--- src/rtl/debug_pkg.sv ---
// debug_pkg: command bytes, FSM encodings and defaults shared by the debug controller blocks
package debug_pkg;
  localparam logic [7:0] CMD_LOAD = 8'h4C;
  localparam logic [7:0] CMD_RUN = 8'h52;
  localparam logic [7:0] CMD_STEP = 8'h53;
  localparam logic [31:0] DEF_HALT_WORD = 32'hFFFF_FFFF;
  typedef enum logic [2:0] {IDLE, LOAD, RUN, STEP, DUMP_LATCH, DUMP_SEND, DUMP_WAIT} state_t;
  typedef enum logic [1:0] {S_IDLE, S_SEND, S_TXWAIT} ser_state_t;
endpackage

--- src/rtl/debug_controller_if.sv ---
// debug_controller_if: UART byte, instruction-memory, pipeline-control and register-file debug signals
interface debug_controller_if #(
  parameter int IADDR = 8,
  parameter int WBITS = 32,
  parameter int RBITS = 5
);
  logic i_rx_valid;
  logic [7:0] i_rx_data;
  logic i_tx_busy;
  logic o_tx_start;
  logic [7:0] o_tx_data;
  logic o_imem_we;
  logic [IADDR-1:0] o_imem_addr;
  logic [WBITS-1:0] o_imem_wdata;
  logic o_pipe_en;
  logic o_pipe_rst;
  logic i_halt;
  logic [WBITS-1:0] i_pc;
  logic [RBITS-1:0] o_rf_addr;
  logic [WBITS-1:0] i_rf_data;
  modport master (
    input i_rx_valid, i_rx_data, i_tx_busy, i_halt, i_pc, i_rf_data,
    output o_tx_start, o_tx_data, o_imem_we, o_imem_addr, o_imem_wdata, o_pipe_en, o_pipe_rst, o_rf_addr
  );
  modport slave (
    output i_rx_valid, i_rx_data, i_tx_busy, i_halt, i_pc, i_rf_data,
    input o_tx_start, o_tx_data, o_imem_we, o_imem_addr, o_imem_wdata, o_pipe_en, o_pipe_rst, o_rf_addr
  );
endinterface

--- src/rtl/debug_tx_serializer.sv ---
// debug_tx_serializer: sends one word LSB-first over the UART start/busy handshake and flags word done
module debug_tx_serializer import debug_pkg::*; #(
  parameter int WBITS = 32
) (
  input  logic             clk,
  input  logic             rst_n,
  input  logic             start,
  input  logic [WBITS-1:0] word,
  input  logic             tx_busy,
  output logic             tx_start,
  output logic [7:0]       tx_data,
  output logic             done
);
  localparam int NB = WBITS / 8;
  localparam int BW = NB > 1 ? $clog2(NB) : 1;
  ser_state_t st, nx;
  logic [WBITS-1:0] sr;
  logic [BW-1:0] idx;
  logic last;
  assign last = idx == BW'(NB - 1);
  always_ff @(posedge clk or negedge rst_n)
    if (!rst_n) st <= S_IDLE;
    else st <= nx;
  always_comb
    nx = st == S_IDLE ? (start ? S_SEND : S_IDLE) :
         st == S_SEND ? (tx_busy ? S_SEND : S_TXWAIT) :
         last ? S_IDLE : S_SEND;
  always_comb begin
    tx_start = st == S_SEND && !tx_busy;
    tx_data = 8'(sr >> {idx, 3'b000});
    done = st == S_TXWAIT && last;
  end
  always_ff @(posedge clk or negedge rst_n)
    if (!rst_n) begin
      sr <= '0;
      idx <= '0;
    end else if (st == S_IDLE && start) begin
      sr <= word;
      idx <= '0;
    end else if (st == S_TXWAIT) begin
      idx <= idx + 1'b1;
    end
endmodule

--- src/rtl/debug_controller.sv ---
// debug_controller: UART command sequencer that loads imem, gates run/step and dumps PC plus registers
module debug_controller import debug_pkg::*; #(
  parameter int IADDR = 8,
  parameter int WBITS = 32,
  parameter int RBITS = 5,
  parameter logic [WBITS-1:0] HALT_WORD = DEF_HALT_WORD
) (
  input logic i_clk,
  input logic i_rst_n,
  debug_controller_if.master bus
);
  localparam int NB = WBITS / 8;
  localparam int BW = NB > 1 ? $clog2(NB) : 1;
  state_t state, next;
  logic [BW-1:0] bidx;
  logic [WBITS-1:0] asm_w, full_w, ser_word;
  logic [IADDR-1:0] wcnt;
  logic [RBITS-1:0] rcnt;
  logic load_done, halted, pc_sent, last_byte, rf_last, ser_start, ser_done;
  assign last_byte = state == LOAD && !load_done && bus.i_rx_valid && bidx == BW'(NB - 1);
  assign full_w = (asm_w >> 8) | (WBITS'(bus.i_rx_data) << (WBITS - 8));
  assign rf_last = pc_sent && rcnt == '1;
  always_ff @(posedge i_clk or negedge i_rst_n)
    if (!i_rst_n) state <= IDLE;
    else state <= next;
  always_comb begin
    next = state;
    case (state)
      IDLE:       if (bus.i_rx_valid)
                    next = bus.i_rx_data == CMD_LOAD ? LOAD :
                           bus.i_rx_data == CMD_RUN  ? RUN  :
                           bus.i_rx_data == CMD_STEP ? STEP : IDLE;
      LOAD:       if (load_done) next = IDLE;
      RUN:        if (halted || bus.i_halt) next = DUMP_LATCH;
      STEP:       next = DUMP_LATCH;
      DUMP_LATCH: next = DUMP_SEND;
      DUMP_SEND:  if (ser_done) next = rf_last ? DUMP_WAIT : DUMP_LATCH;
      DUMP_WAIT:  if (!bus.i_tx_busy) next = IDLE;
      default:    next = IDLE;
    endcase
  end
  always_comb begin
    bus.o_pipe_en = !halted && (state == STEP || (state == RUN && !bus.i_halt));
    bus.o_rf_addr = rcnt;
    ser_start = state == DUMP_LATCH;
    ser_word = pc_sent ? bus.i_rf_data : bus.i_pc;
  end
  always_ff @(posedge i_clk or negedge i_rst_n)
    if (!i_rst_n) begin
      bidx <= '0;
      asm_w <= '0;
      wcnt <= '0;
      rcnt <= '0;
      load_done <= 1'b0;
      halted <= 1'b0;
      pc_sent <= 1'b0;
      bus.o_imem_we <= 1'b0;
      bus.o_imem_addr <= '0;
      bus.o_imem_wdata <= '0;
      bus.o_pipe_rst <= 1'b0;
    end else begin
      bus.o_imem_we <= last_byte;
      bus.o_pipe_rst <= state == LOAD && load_done;
      load_done <= last_byte && (full_w == HALT_WORD || wcnt == '1);
      if (state == IDLE && bus.i_rx_valid && bus.i_rx_data == CMD_LOAD) begin
        wcnt <= '0;
        bidx <= '0;
      end else if (state == LOAD && bus.i_rx_valid && !load_done) begin
        asm_w <= full_w;
        bidx <= bidx == BW'(NB - 1) ? '0 : bidx + 1'b1;
      end
      if (last_byte) begin
        bus.o_imem_addr <= wcnt;
        bus.o_imem_wdata <= full_w;
        wcnt <= wcnt + 1'b1;
      end
      if (state == LOAD && load_done) halted <= 1'b0;
      else if ((state == RUN || state == STEP) && bus.i_halt) halted <= 1'b1;
      if (state == RUN || state == STEP) begin
        pc_sent <= 1'b0;
        rcnt <= '0;
      end else if (state == DUMP_SEND && ser_done) begin
        pc_sent <= 1'b1;
        if (pc_sent && !rf_last) rcnt <= rcnt + 1'b1;
      end
    end
  debug_tx_serializer #(.WBITS(WBITS)) u_ser (
    .clk(i_clk),
    .rst_n(i_rst_n),
    .start(ser_start),
    .word(ser_word),
    .tx_busy(bus.i_tx_busy),
    .tx_start(bus.o_tx_start),
    .tx_data(bus.o_tx_data),
    .done(ser_done)
  );
endmodule

--- src/flat_wrapper.sv ---
// flat-port wrapper written by rule: the top's interface ports become plain ports
module debug_controller_flat import debug_pkg::*;
#(
  parameter int IADDR = 8,
  parameter int WBITS = 32,
  parameter int RBITS = 5,
  parameter logic [WBITS-1:0] HALT_WORD = DEF_HALT_WORD
)
  (i_clk, i_rst_n, bus_i_rx_valid, bus_i_rx_data, bus_i_tx_busy, bus_i_halt, bus_i_pc, bus_i_rf_data, bus_o_tx_start, bus_o_tx_data, bus_o_imem_we, bus_o_imem_addr, bus_o_imem_wdata, bus_o_pipe_en, bus_o_pipe_rst, bus_o_rf_addr);
  debug_controller_if #(.IADDR(IADDR), .WBITS(WBITS), .RBITS(RBITS)) bus_i ();
  input logic i_clk;
  input logic i_rst_n;
  input wire logic [$bits(bus_i.i_rx_valid)-1:0] bus_i_rx_valid;
  input wire logic [$bits(bus_i.i_rx_data)-1:0] bus_i_rx_data;
  input wire logic [$bits(bus_i.i_tx_busy)-1:0] bus_i_tx_busy;
  input wire logic [$bits(bus_i.i_halt)-1:0] bus_i_halt;
  input wire logic [$bits(bus_i.i_pc)-1:0] bus_i_pc;
  input wire logic [$bits(bus_i.i_rf_data)-1:0] bus_i_rf_data;
  output wire logic [$bits(bus_i.o_tx_start)-1:0] bus_o_tx_start;
  output wire logic [$bits(bus_i.o_tx_data)-1:0] bus_o_tx_data;
  output wire logic [$bits(bus_i.o_imem_we)-1:0] bus_o_imem_we;
  output wire logic [$bits(bus_i.o_imem_addr)-1:0] bus_o_imem_addr;
  output wire logic [$bits(bus_i.o_imem_wdata)-1:0] bus_o_imem_wdata;
  output wire logic [$bits(bus_i.o_pipe_en)-1:0] bus_o_pipe_en;
  output wire logic [$bits(bus_i.o_pipe_rst)-1:0] bus_o_pipe_rst;
  output wire logic [$bits(bus_i.o_rf_addr)-1:0] bus_o_rf_addr;
  assign bus_i.i_rx_valid = bus_i_rx_valid;
  assign bus_i.i_rx_data = bus_i_rx_data;
  assign bus_i.i_tx_busy = bus_i_tx_busy;
  assign bus_i.i_halt = bus_i_halt;
  assign bus_i.i_pc = bus_i_pc;
  assign bus_i.i_rf_data = bus_i_rf_data;
  assign bus_o_tx_start = bus_i.o_tx_start;
  assign bus_o_tx_data = bus_i.o_tx_data;
  assign bus_o_imem_we = bus_i.o_imem_we;
  assign bus_o_imem_addr = bus_i.o_imem_addr;
  assign bus_o_imem_wdata = bus_i.o_imem_wdata;
  assign bus_o_pipe_en = bus_i.o_pipe_en;
  assign bus_o_pipe_rst = bus_i.o_pipe_rst;
  assign bus_o_rf_addr = bus_i.o_rf_addr;
  debug_controller #(.IADDR(IADDR), .WBITS(WBITS), .RBITS(RBITS), .HALT_WORD(HALT_WORD)) u_core (.i_clk(i_clk), .i_rst_n(i_rst_n), .bus(bus_i));
endmodule
--- config.mk ---
export PLATFORM = ihp-sg13g2
export DESIGN_NAME = debug_controller_flat
export DESIGN_NICKNAME = d
export VERILOG_FILES = /design/src/rtl/debug_pkg.sv /design/src/rtl/debug_controller_if.sv /design/src/rtl/debug_tx_serializer.sv /design/src/rtl/debug_controller.sv /design/src/flat_wrapper.sv
export SDC_FILE = /design/constraint.sdc
export NUM_CORES = 1
export LEC_CHECK = 0
export BUFFER_PORTS_ARGS = -buffer_cell sg13g2_buf_2
export CAP_MARGIN = 20
export CORE_MARGIN = 18
export CORE_UTILIZATION = 40
export DETAILED_ROUTE_END_ITERATION = 10
export GPL_TIMING_DRIVEN = 1
export PLACE_DENSITY_LB_ADDON = 0.05
export SLEW_MARGIN = 40
export SYNTH_ARGS = -nofsm -noshare
export SYNTH_HDL_FRONTEND = slang
export SYNTH_HIERARCHICAL = 1
export SYNTH_SLANG_ARGS = --single-unit
--- constraint.sdc ---
create_clock -name i_clk -period 3.61 [get_ports i_clk]
set_input_delay 0.9025 -clock i_clk [delete_from_list [all_inputs] [get_ports i_clk]]
set_output_delay 0.9025 -clock i_clk [all_outputs]
set_load 0.1 [all_outputs]
==> run_results.csv, run 1 <==
group,metric,value,unit
setup_path,crit_arrival,1520,ps
sta,fin_crit_sh,0.672,
synth,synth_nets,509,
route,totalWireLength,20100,um
global_route,antenna_found_initial,0,
placement,routabilityCongestion,0.492,
cts,root_buffer,"buf_8",
cts,cts_sinks,123,
die,die_h,198,um
setup_path,cp_top_family,"buffers and inverters",
layout,drive_gt1_frac,0.294,
cts,numCtsBuffers,49,
cts,cts_setup_buffers,0,
global_route,grt_usage,0.0699,
sta,hold_violations,0,
setup_path,critPathKind,"register to primary output",
cts,clock_latency,370,ps
die,placementRows,42,
synth,synth-compound-area-share,0.0335,
setup_path,worst-path-buf-inv,2,
cts,clkTransAtPathRegs,20,ps
die,dieWidth,198,um
setup_path,crit_path_cell_trace,"buf_1 -> mux4_1 -> buf_2",
flow_run,cap_viol_max_count,0,
route,first_iter_violations,184,
synth,synthCells,432,
layout,fin_nets,716,
route,wl_per_cell,31.3,um
setup_path,max_stage_delay,380,ps
die,tapCellCount,0,
placement,port-buffer-count,133,
sta,tns,0,ps
sta,min_period,2430,ps
layout,synthToLayoutAreaGrowth,25.9,%
sta,worst_slack,1180,ps
setup_path,worstSetupStartpointType,"register",
power,p_leak,879,nW
setup_path,crit_slowest_cell,"buf_1",
layout,fin_util,0.514,
placement,post-place-ws,1350,ps
placement,dpl.hpwl,15300,um
cts,cts_tree,"built",
cts,cts_resized,0,
layout,final_common_cell,"buf_2",
hold_path,hold_path_class,"register to register",
sta,relSlewSlack,0.825,
outcome,violations,"max-fanout violations",
synth,synth_comb_area_leader,"multiplexers",
sta,drv_fanout,1,
synth,ys_types,34,
synth,synth.area.mux_share,0.257,
die,start_util,0.408,
synth,synth_area_per_cell,24.2,um^2
die,ioPinCount,134,
setup_path,required,2710,ps
die,core_region_area,25600,um^2
setup_path,cp_max_fo,8,
route,via_per_inst,6.14,
synth,yosysWarnings,5,
global_route,grt_pass1_vias,4333,
power,peakVddDrop,3.55,mV
synth,syn_area,10400,um^2
layout,fillers,1405,
route,drtPass1Iterations,4,
synth,ys_seq_elements,123,
synth,yosys.area_share.xor_xnor,0.00417,
sta,finalClockSkew,3.43,ps
layout,final_cell_mix,"134 x buf_2, 129 x mux2_1, 123 x dfrbpq_1",
sta,setup_viol,0,
synth,ys_seq_area_frac,0.577,
route,drcViolationCount,0,
sta,rsz0062_at_grt,"false",
global_route,grt_max_degree,17,
die,die-area,39000,um^2
route,via_count,3945,
sta,tightest_slew,440,ps
outcome,run_status,"finished, violations left",
cts,hold_buffers,0,
layout,diodes,0,
sta,drv_slew,0,
cts,clk_path_buf_depth,3,
sta,clock.fmax,412,MHz
route,ant_nets,0,
synth,yosys.area_share.simple,0.0827,
global_route,grt_pass1_wl,30900,um
global_route,gr-total-overflow,0,
setup_path,cp-end-kind,"primary output",
power,power_density,529,nW/um^2
cts,htree_num_levels,5,
## layout make-up
type	instances	area, um^2	share of cell area
clock buffers	49	1500	0.114
clock inverters	5	27.2	0.00207
inverters	21	116	0.00883
multi-input cells	266	3940	0.300
flip-flops and latches	123	6030	0.458
repair buffers	178	1530	0.117
## state kept, by name, indices dropped and copies added, names as in the netlist, 2 cells and up
signal / flops
u_core/state: 3
u_core/bidx: 2
u_core/wcnt: 8
u_core/bus.o_imem_wdata: 32
u_core/bus.o_imem_addr: 8
u_core/u_ser/st: 2
u_core/bus.o_rf_addr: 5
u_core/asm_w: 24
u_core/u_ser/idx: 2
u_core/u_ser/sr: 32
## worst paths after layout
check	startpoint	cells past startpoint	endpoint	slack, ps
max	u_core/u_ser/idx[0]	3	bus_o_tx_data[1]	1180
min	u_core/halted	2	u_core/halted	300
max reg2reg	u_core/state[0]	7	u_core/bus.o_imem_wdata[0]	1970
min reg2reg	u_core/halted	2	u_core/halted	300
max in group asynchronous	i_rst_n	5	u_core/bus.o_imem_addr[7]	1960
min in group asynchronous	i_rst_n	1	u_core/bus.o_imem_wdata[7]	760
## cells in the mapped netlist
library cell,number,share of area
mux2_1,129,0.22
dfrbpq_1,123,0.58
inv_1,20,0.010
a21oi_1,15,0.013
nand2_1,14,0.0097
nor2_1,13,0.0090
nand4_1,12,0.013
buf_8,11,0.025
o21ai_1,9,0.0078
mux4_1,8,0.029
nor4_1,8,0.0083
a22oi_1,7,0.0073
buf_1,7,0.0049
nor2b_1,7,0.0061
nor3_1,7,0.0061
and2_1,6,0.0052
nand3_1,4,0.0035
a221oi_1,3,0.0042
or2_1,3,0.0026
or3_1,3,0.0036
and3_1,2,0.0024
and4_1,2,0.0028
buf_2,2,0.0017
buf_4,2,0.0028
mux2_2,2,0.0038
nand2b_1,2,0.0017
nand3b_1,2,0.0024
nor3_2,2,0.0031
xnor2_1,2,0.0028
a21o_1,1,0.0012
inv_2,1,0.00070
nor4_2,1,0.0021
or4_1,1,0.0014
xor2_1,1,0.0014
## worst reg2reg max path: stages, from the launching register on
cell and delay, ps:
dfrbpq_1 170, buf_1 180, nand4_1 140, nor3_1 130
buf_1 200, buf_1 270, buf_1 230, mux2_1 200
## per-layer routing
layer   track usage  wire length, um
Metal2        0.176            10900
Metal4            0              129
Metal5            0                0
Metal3        0.111             9080
## per-stage QoR
stage               total power, mW  cells  hold WS (ps)  area (um^2)
floorplan                      4.69    432           270        10400
global placement               5.14    588           284        11600
detailed placement             5.16    588           297        11600
CTS                            7.01    642           303        13200
global route                   7.22    642           322        13200
finish                         6.96    642           301        13200
## cells by family after synthesis
logic type,after synthesis
xor+xnor,3
simple gates,89
compound gates,35
buf+inv,43
mux,139
flops,123
## power by group
| part | internal, mW | switching [mW] |
|---|---|---|
| clock | 1.31 | 0.510 |
| combinational | 0.698 | 1.45 |
| sequential | 2.70 | 0.288 |
Power figures use the tool's default switching activity.
==> inputs of run 2 (changes only) <==
--- a/config.mk
+++ b/config.mk
@@ -5,6 +5,7 @@
 export SDC_FILE = /design/constraint.sdc
 export NUM_CORES = 1
 export LEC_CHECK = 0
+export ABC_AREA = 1
 export BUFFER_PORTS_ARGS = -buffer_cell sg13g2_buf_2
 export CAP_MARGIN = 20
 export CORE_MARGIN = 18
==> constraint.sdc (replaced) <==
create_clock -name i_clk -period 2.5 [get_ports i_clk]
set_input_delay 0.625 -clock i_clk [delete_from_list [all_inputs] [get_ports i_clk]]
set_output_delay 0.625 -clock i_clk [all_outputs]
set_load 0.1 [all_outputs]
==> run 2 against run 1 <==
The flow still finishes with violations (max-fanout violations). Hold slack lost 16 ps. Register-to-register slack worse by 1100 ps. Non-clock buffer count up 13. Count of clock-buffer cells in the layout did not move. Critical path type unchanged. Combinational power increased by 33%. Clock power increased by 44%.
==> run_results.csv, run 2 <==
group,metric,value,unit
global_route,gr-total-overflow,0,
layout,regArea,6030,um^2
global_route,use_metal4,0,
power,p_leak,898,nW
global_route,grt-busiest-layer,"Metal2",
global_route,use_metal2,0.183,
hold_path,hold_depth,2,
global_route,globalRoutemetal3Util,0.120,
route,totalWireLength,22300,um
hold_path,hold_path_class,"register to register",
setup_path,r2r_cells,7,
sta,drv_slew,0,
layout,final_cell_mix,"177 x nand2_1, 137 x buf_2, 123 x dfrbpq_1",
synth,synth_largest_area_cell,"dfrbpq_1",
setup_path,crit_arrival,1430,ps
die,placementRows,43,
global_route,grt_max_degree,17,
synth,synth_most_common_cell,"nand2_1",
setup_path,worst-path-buf-inv,3,
die,die-area,40300,um^2
cts,cts_sinks,123,
layout,synthToLayoutAreaGrowth,26.0,%
layout,fin_area,13700,um^2
die,start_util,0.407,
sta,fin_crit_sh,0.823,
setup_path,cp-end-kind,"primary output",
route,via_per_inst,5.60,
layout,reg_top3,"u_core/bus.o_imem_wdata x32, u_core/u_ser/sr x32, u_core/asm_w x24",
placement,port-buffer-count,133,
outcome,violations,"max-fanout violations",
die,die_h,201,um
setup_path,crit_slowest_cell,"nor2_1",
setup_path,required,1880,ps
cts,cts_tree,"built",
layout,fillers,1564,
sta,tns,0,ps
cts,hold_buffers,0,
cts,clkTransAtPathRegs,20,ps
synth,ys_seq_area_frac,0.555,
setup_path,max_stage_delay,250,ps
synth,synth_top_area_frac,0.555,
sta,clock.fmax,486,MHz
cts,htree_num_levels,5,
sta,drv_fanout,1,
layout,drive_gt1_frac,0.248,
global_route,grt_usage,0.0740,
sta,rsz0062_at_grt,"false",
outcome,run_status,"finished, violations left",
global_route,grt_pass1_wl,34400,um
setup_path,crit_top_cell,"inv_1",
cts,clk_path_buf_depth,3,
setup_path,critPathKind,"register to primary output",
placement,routabilityCongestion,0.506,
route,ant_nets,0,
route,first_iter_violations,158,
synth,syn_area,10900,um^2
route,wl_per_cell,25.5,um
sta,relSlewSlack,0.849,
synth,synth_ff_type,"dfrbpq_1",
route,drtPass1Iterations,4,
global_route,grt_pass1_vias,5176,
die,dieWidth,201,um
layout,fin_nets,949,
placement,dpl.hpwl,17500,um
setup_path,worst-path-stages,5,
die,tapCellCount,0,
sta,setup_viol,0,
layout,multi_input_area,4110,um^2
synth,synthTopCellsByArea,"dfrbpq_1 56%, nand2_1 12%, mux2_1 7.2%, o21ai_1 4.8%, inv_1 3.2%",
power,power_density,705,nW/um^2
route,drcViolationCount,0,
synth,synth_nets,734,
global_route,antenna_found_initial,0,
sta,min_period,2060,ps
setup_path,cp_top_family,"buffers and inverters",
setup_path,worstSetupStartpointType,"register",
cts,cts_resized,0,
synth,synthCells,657,
cts,numCtsBuffers,49,
synth,ys_types,28,
flow_run,cap_viol_max_count,0,
cts,root_buffer,"buf_8",
sta,hold_violations,0,
synth,synthTopCellsByCount,"177 x nand2_1, 123 x dfrbpq_1, 63 x inv_1",
sta,finalClockSkew,4.02,ps
layout,diodes,0,
cts,cts_setup_buffers,0,
synth,synth_area_per_cell,16.5,um^2
route,via_count,4903,
layout,final_common_cell,"nand2_1",
cts,clock_latency,370,ps
synth,yosysWarnings,5,
setup_path,cp_max_fo,7,
placement,place_area,12100,um^2
sta,tightest_slew,378,ps
setup_path,crit_path_cell_trace,"inv_1 -> nor2_1 -> inv_1 -> nor3_1 -> buf_2",
power,peakVddDrop,7.37,mV
die,ioPinCount,134,
die,core_region_area,26700,um^2
synth,ys_seq_elements,123,
==> run 2: changes by cell type after synthesis, moves of 7 or more <==
cell,delta
nor3_1,+9
nor4_1,-7
nand3_1,+23
mux2_1,-86
nor2b_1,+13
nor2_1,+23
mux4_1,-8
inv_1,+43
a22oi_1,-7
nand2_2,+24
nand2_1,+163
o21ai_1,+49
==> run 2: cell type report <==
class	count	share of cell area
clock inverters	5	0.00199
inverters	66	0.0269
repair buffers	191	0.120
multi-input cells	441	0.301
flip-flops and latches	123	0.441
clock buffers	49	0.110
==> run 2: path summary, 6_finish.rpt <==
| kind | from | endpoint | slack (ps) |
|---|---|---|---|
| worst max-delay path | u_core/state[1] | bus_o_pipe_en | 440 |
| worst min-delay path | u_core/u_ser/sr[12] | u_core/u_ser/sr[12] | 290 |
| worst max register to register | u_core/state[2] | u_core/u_ser/sr[24] | 900 |
| worst min register to register | u_core/u_ser/sr[12] | u_core/u_ser/sr[12] | 290 |
| max in group asynchronous | i_rst_n | u_core/bus.o_imem_wdata[18] | 1290 |
| min in group asynchronous | i_rst_n | u_core/wcnt[6] | 510 |
==> run 2: metrics by stage <==
stage / setup slack [ps] / power (mW) / utilization / hold WS, ps / cells
3_3_place_gp: 766 / 7.01 / 0.455 / 277 / 821
4_1_cts: 399 / 9.72 / 0.512 / 289 / 875
5_1_grt: 291 / 10.1 / 0.512 / 302 / 875
6_report: 442 / 9.64 / 0.512 / 285 / 875
3_5_place_dp: 739 / 7.04 / 0.455 / 282 / 821
2_1_floorplan: 249 / 6.36 / - / 263 / 657
==> run 2: cell families (layout without fill, tap and decap cells) <==
kind of cell,after synthesis,in the layout,share of synthesized area
buffers and inverters,93,311,0.0659
multiplexers,43,43,0.0719
XOR/XNOR,3,3,0.00401
AND/OR/NAND/NOR,322,322,0.242
flip-flops,123,123,0.555
AO/OA/AOI/OAI,73,73,0.0610
==> run 2: layer usage <==
metal	routed length (um)	vias up
Metal1	-	2654
Metal2	12000	2208
Metal3	10100	41
Metal4	189	0
Metal5	0	-
==> run 2: power by group <==
group,total (mW),internal [mW],switching (mW)
Clock,2.64,1.90,0.745
Combinational,2.86,0.739,2.12
Sequential,4.14,3.82,0.319
Total,9.64,6.45,3.18
==> run 2: tightest hold or removal path, cell delays in order, from the launching register on <==
cell	delay (ps)
dfrbpq_1	170
nand2_1	40
nand2_1	40
==> inputs of run 3 (changes only) <==
--- a/config.mk
+++ b/config.mk
@@ -5,7 +5,7 @@
 export SDC_FILE = /design/constraint.sdc
 export NUM_CORES = 1
 export LEC_CHECK = 0
-export ABC_AREA = 1
+export ABC_AREA = 0
 export BUFFER_PORTS_ARGS = -buffer_cell sg13g2_buf_2
 export CAP_MARGIN = 20
 export CORE_MARGIN = 18
==> constraint.sdc (replaced) <==
create_clock -name i_clk -period 2 [get_ports i_clk]
set_input_delay 0.5 -clock i_clk [delete_from_list [all_inputs] [get_ports i_clk]]
set_output_delay 0.5 -clock i_clk [all_outputs]
set_load 0.1 [all_outputs]
==> run 3 against run 2 <==
The run still ends with max-fanout violations unresolved. Flip-flop and latch count is the same. Hold slack gained 1.8 ps. Clock skew grew 3.3 ps. Die area shrank 3.1%. Worst setup slack lost 280 ps. Wire length shrank 9.2%. Cell count shrank 26%. Combinational power grew 35%. Critical endpoint is now bus_o_tx_data[0].
==> run_results.csv, run 3 (synthesis gave the netlist of run 1 again) <==
group,metric,value,unit
setup_path,ff2ff_setup_slack,520,ps
global_route,grt_max_degree,17,
placement,port-buffer-count,133,
global_route,gr-total-overflow,0,
sta,fin_crit_sh,0.920,
global_route,grt_pass1_vias,4354,
setup_path,crit_top_cell,"buf_2",
cts,cts_tree,"built",
outcome,violations,"max-fanout violations",
layout,fin_area,13200,um^2
power,p_leak,879,nW
die,dieWidth,198,um
setup_path,critPathKind,"register to primary output",
power,power_density,950,nW/um^2
cts,clock_latency,370,ps
setup_path,crit_path_cell_trace,"buf_2 -> mux4_1 -> buf_2",
layout,drive_gt1_frac,0.299,
placement,place_area,11700,um^2
die,core_region_area,25600,um^2
layout,diodes,0,
sta,drv_slew,0,
flow_run,cap_viol_max_count,0,
cts,clkTransAtPathRegs,20,ps
cts,cts_setup_buffers,0,
sta,clock.fmax,543,MHz
layout,regArea,6030,um^2
setup_path,worstSetupStartpointType,"register",
setup_path,worst-path-buf-inv,2,
layout,final_cell_count_no_fill,648,
placement,routabilityCongestion,0.489,
route,ant_nets,0,
sta,min_period,1840,ps
layout,fillers,1387,
setup_path,required,1500,ps
sta,finalClockSkew,7.33,ps
layout,synthToLayoutAreaGrowth,26.4,%
setup_path,crit_slowest_cell,"mux4_1",
sta,drv_fanout,1,
die,placementRows,42,
global_route,grt_pass1_wl,31100,um
die,ioPinCount,134,
route,totalWireLength,20300,um
layout,final_common_cell,"buf_2",
sta,rsz0062_at_grt,"false",
cts,htree_num_levels,5,
hold_path,hold_path_class,"input port to register",
route,wl_metal2,10800,um
setup_path,cp_max_fo,8,
route,drcViolationCount,0,
sta,tightest_slew,321,ps
cts,clk_path_buf_depth,3,
die,tapCellCount,0,
global_route,grt_usage,0.0711,
route,metal4_length,252,um
route,via_per_inst,6.03,
route,drtPass1Iterations,4,
route,via_count,3910,
die,die-area,39000,um^2
route,wl_per_cell,31.3,um
route,wl_metal3,9190,um
setup_path,crit_arrival,1340,ps
route,top_layer,"Metal4",
cts,root_buffer,"buf_8",
layout,fin_nets,722,
setup_path,cp_top_family,"buffers and inverters",
sta,hold_violations,0,
power,p_total,12.5,mW
layout,final_cell_mix,"139 x buf_2, 129 x mux2_1, 123 x dfrbpq_1",
layout,reg_top3,"u_core/bus.o_imem_wdata x32, u_core/u_ser/sr x32, u_core/asm_w x24",
setup_path,max_stage_delay,290,ps
route,first_iter_violations,184,
placement,dpl.hpwl,15500,um
outcome,run_status,"finished, violations left",
layout,multi_input_area,3940,um^2
power,peakVddDrop,6.11,mV
sta,tns,0,ps
die,start_util,0.408,
cts,cts_sinks,123,
sta,setup_viol,0,
placement,placedCellCount,594,
cts,hold_buffers,0,
cts,numCtsBuffers,49,
setup_path,cp-end-kind,"primary output",
cts,cts_resized,0,
global_route,antenna_found_initial,0,
die,die_h,198,um
sta,relSlewSlack,0.872,
==> run 3: changes by cell type in the layout (fill, tap and decap cells not counted), sizes merged, moves of 5 or more <==
cell / delta
nor2: -24
nor2b: -13
mux2: +88
nor4: +8
and2: +5
buf: -7
nand2: -187
inv: -45
nor3: -9
nand3: -23
a22oi: +7
o21ai: -49
mux4: +8
==> run 3: layout make-up <==
| type | count | share of cell area |
|---|---|---|
| flip-flops and latches | 123 | 0.456 |
| clock buffers | 49 | 0.114 |
| repair buffers | 184 | 0.120 |
| multi-input cells | 266 | 0.299 |
| clock inverters | 5 | 0.00206 |
| inverters | 21 | 0.00879 |
==> run 3: path summary, 6_finish.rpt <==
check / from / cells past startpoint / to
max: u_core/u_ser/idx[0] / 3 / bus_o_tx_data[0]
min: bus_i_tx_busy / 2 / u_core/u_ser/st[1]
max reg2reg: u_core/state[2] / 7 / u_core/u_ser/sr[12]
min reg2reg: u_core/halted / 2 / u_core/halted
max in group asynchronous: i_rst_n / 4 / u_core/bus.o_imem_addr[4]
min in group asynchronous: i_rst_n / 2 / u_core/asm_w[24]
==> run 3: report_power, final <==
part	switching, mW	internal, mW	total, mW
combinational	2.60	1.26	3.86
clock	0.926	2.37	3.30
sequential	0.515	4.87	5.38
==> run 3: metal layers <==
metal / vias up / track usage
Metal2: 1763 / 0.178
Metal4: 0 / 0
Metal3: 47 / 0.114
Metal5: - / 0
Metal1: 2100 / -
==> run 3: stage by stage <==
stage | util | hold slack (ps) | setup WS (ps)
final | 0.516 | 287 | 160
after global routing | 0.516 | 274 | 69.8
after CTS | 0.516 | 277 | 124
after detailed placement | 0.456 | 296 | 315
after global placement | 0.456 | 284 | 347
after floorplan | - | 270 | 69.7
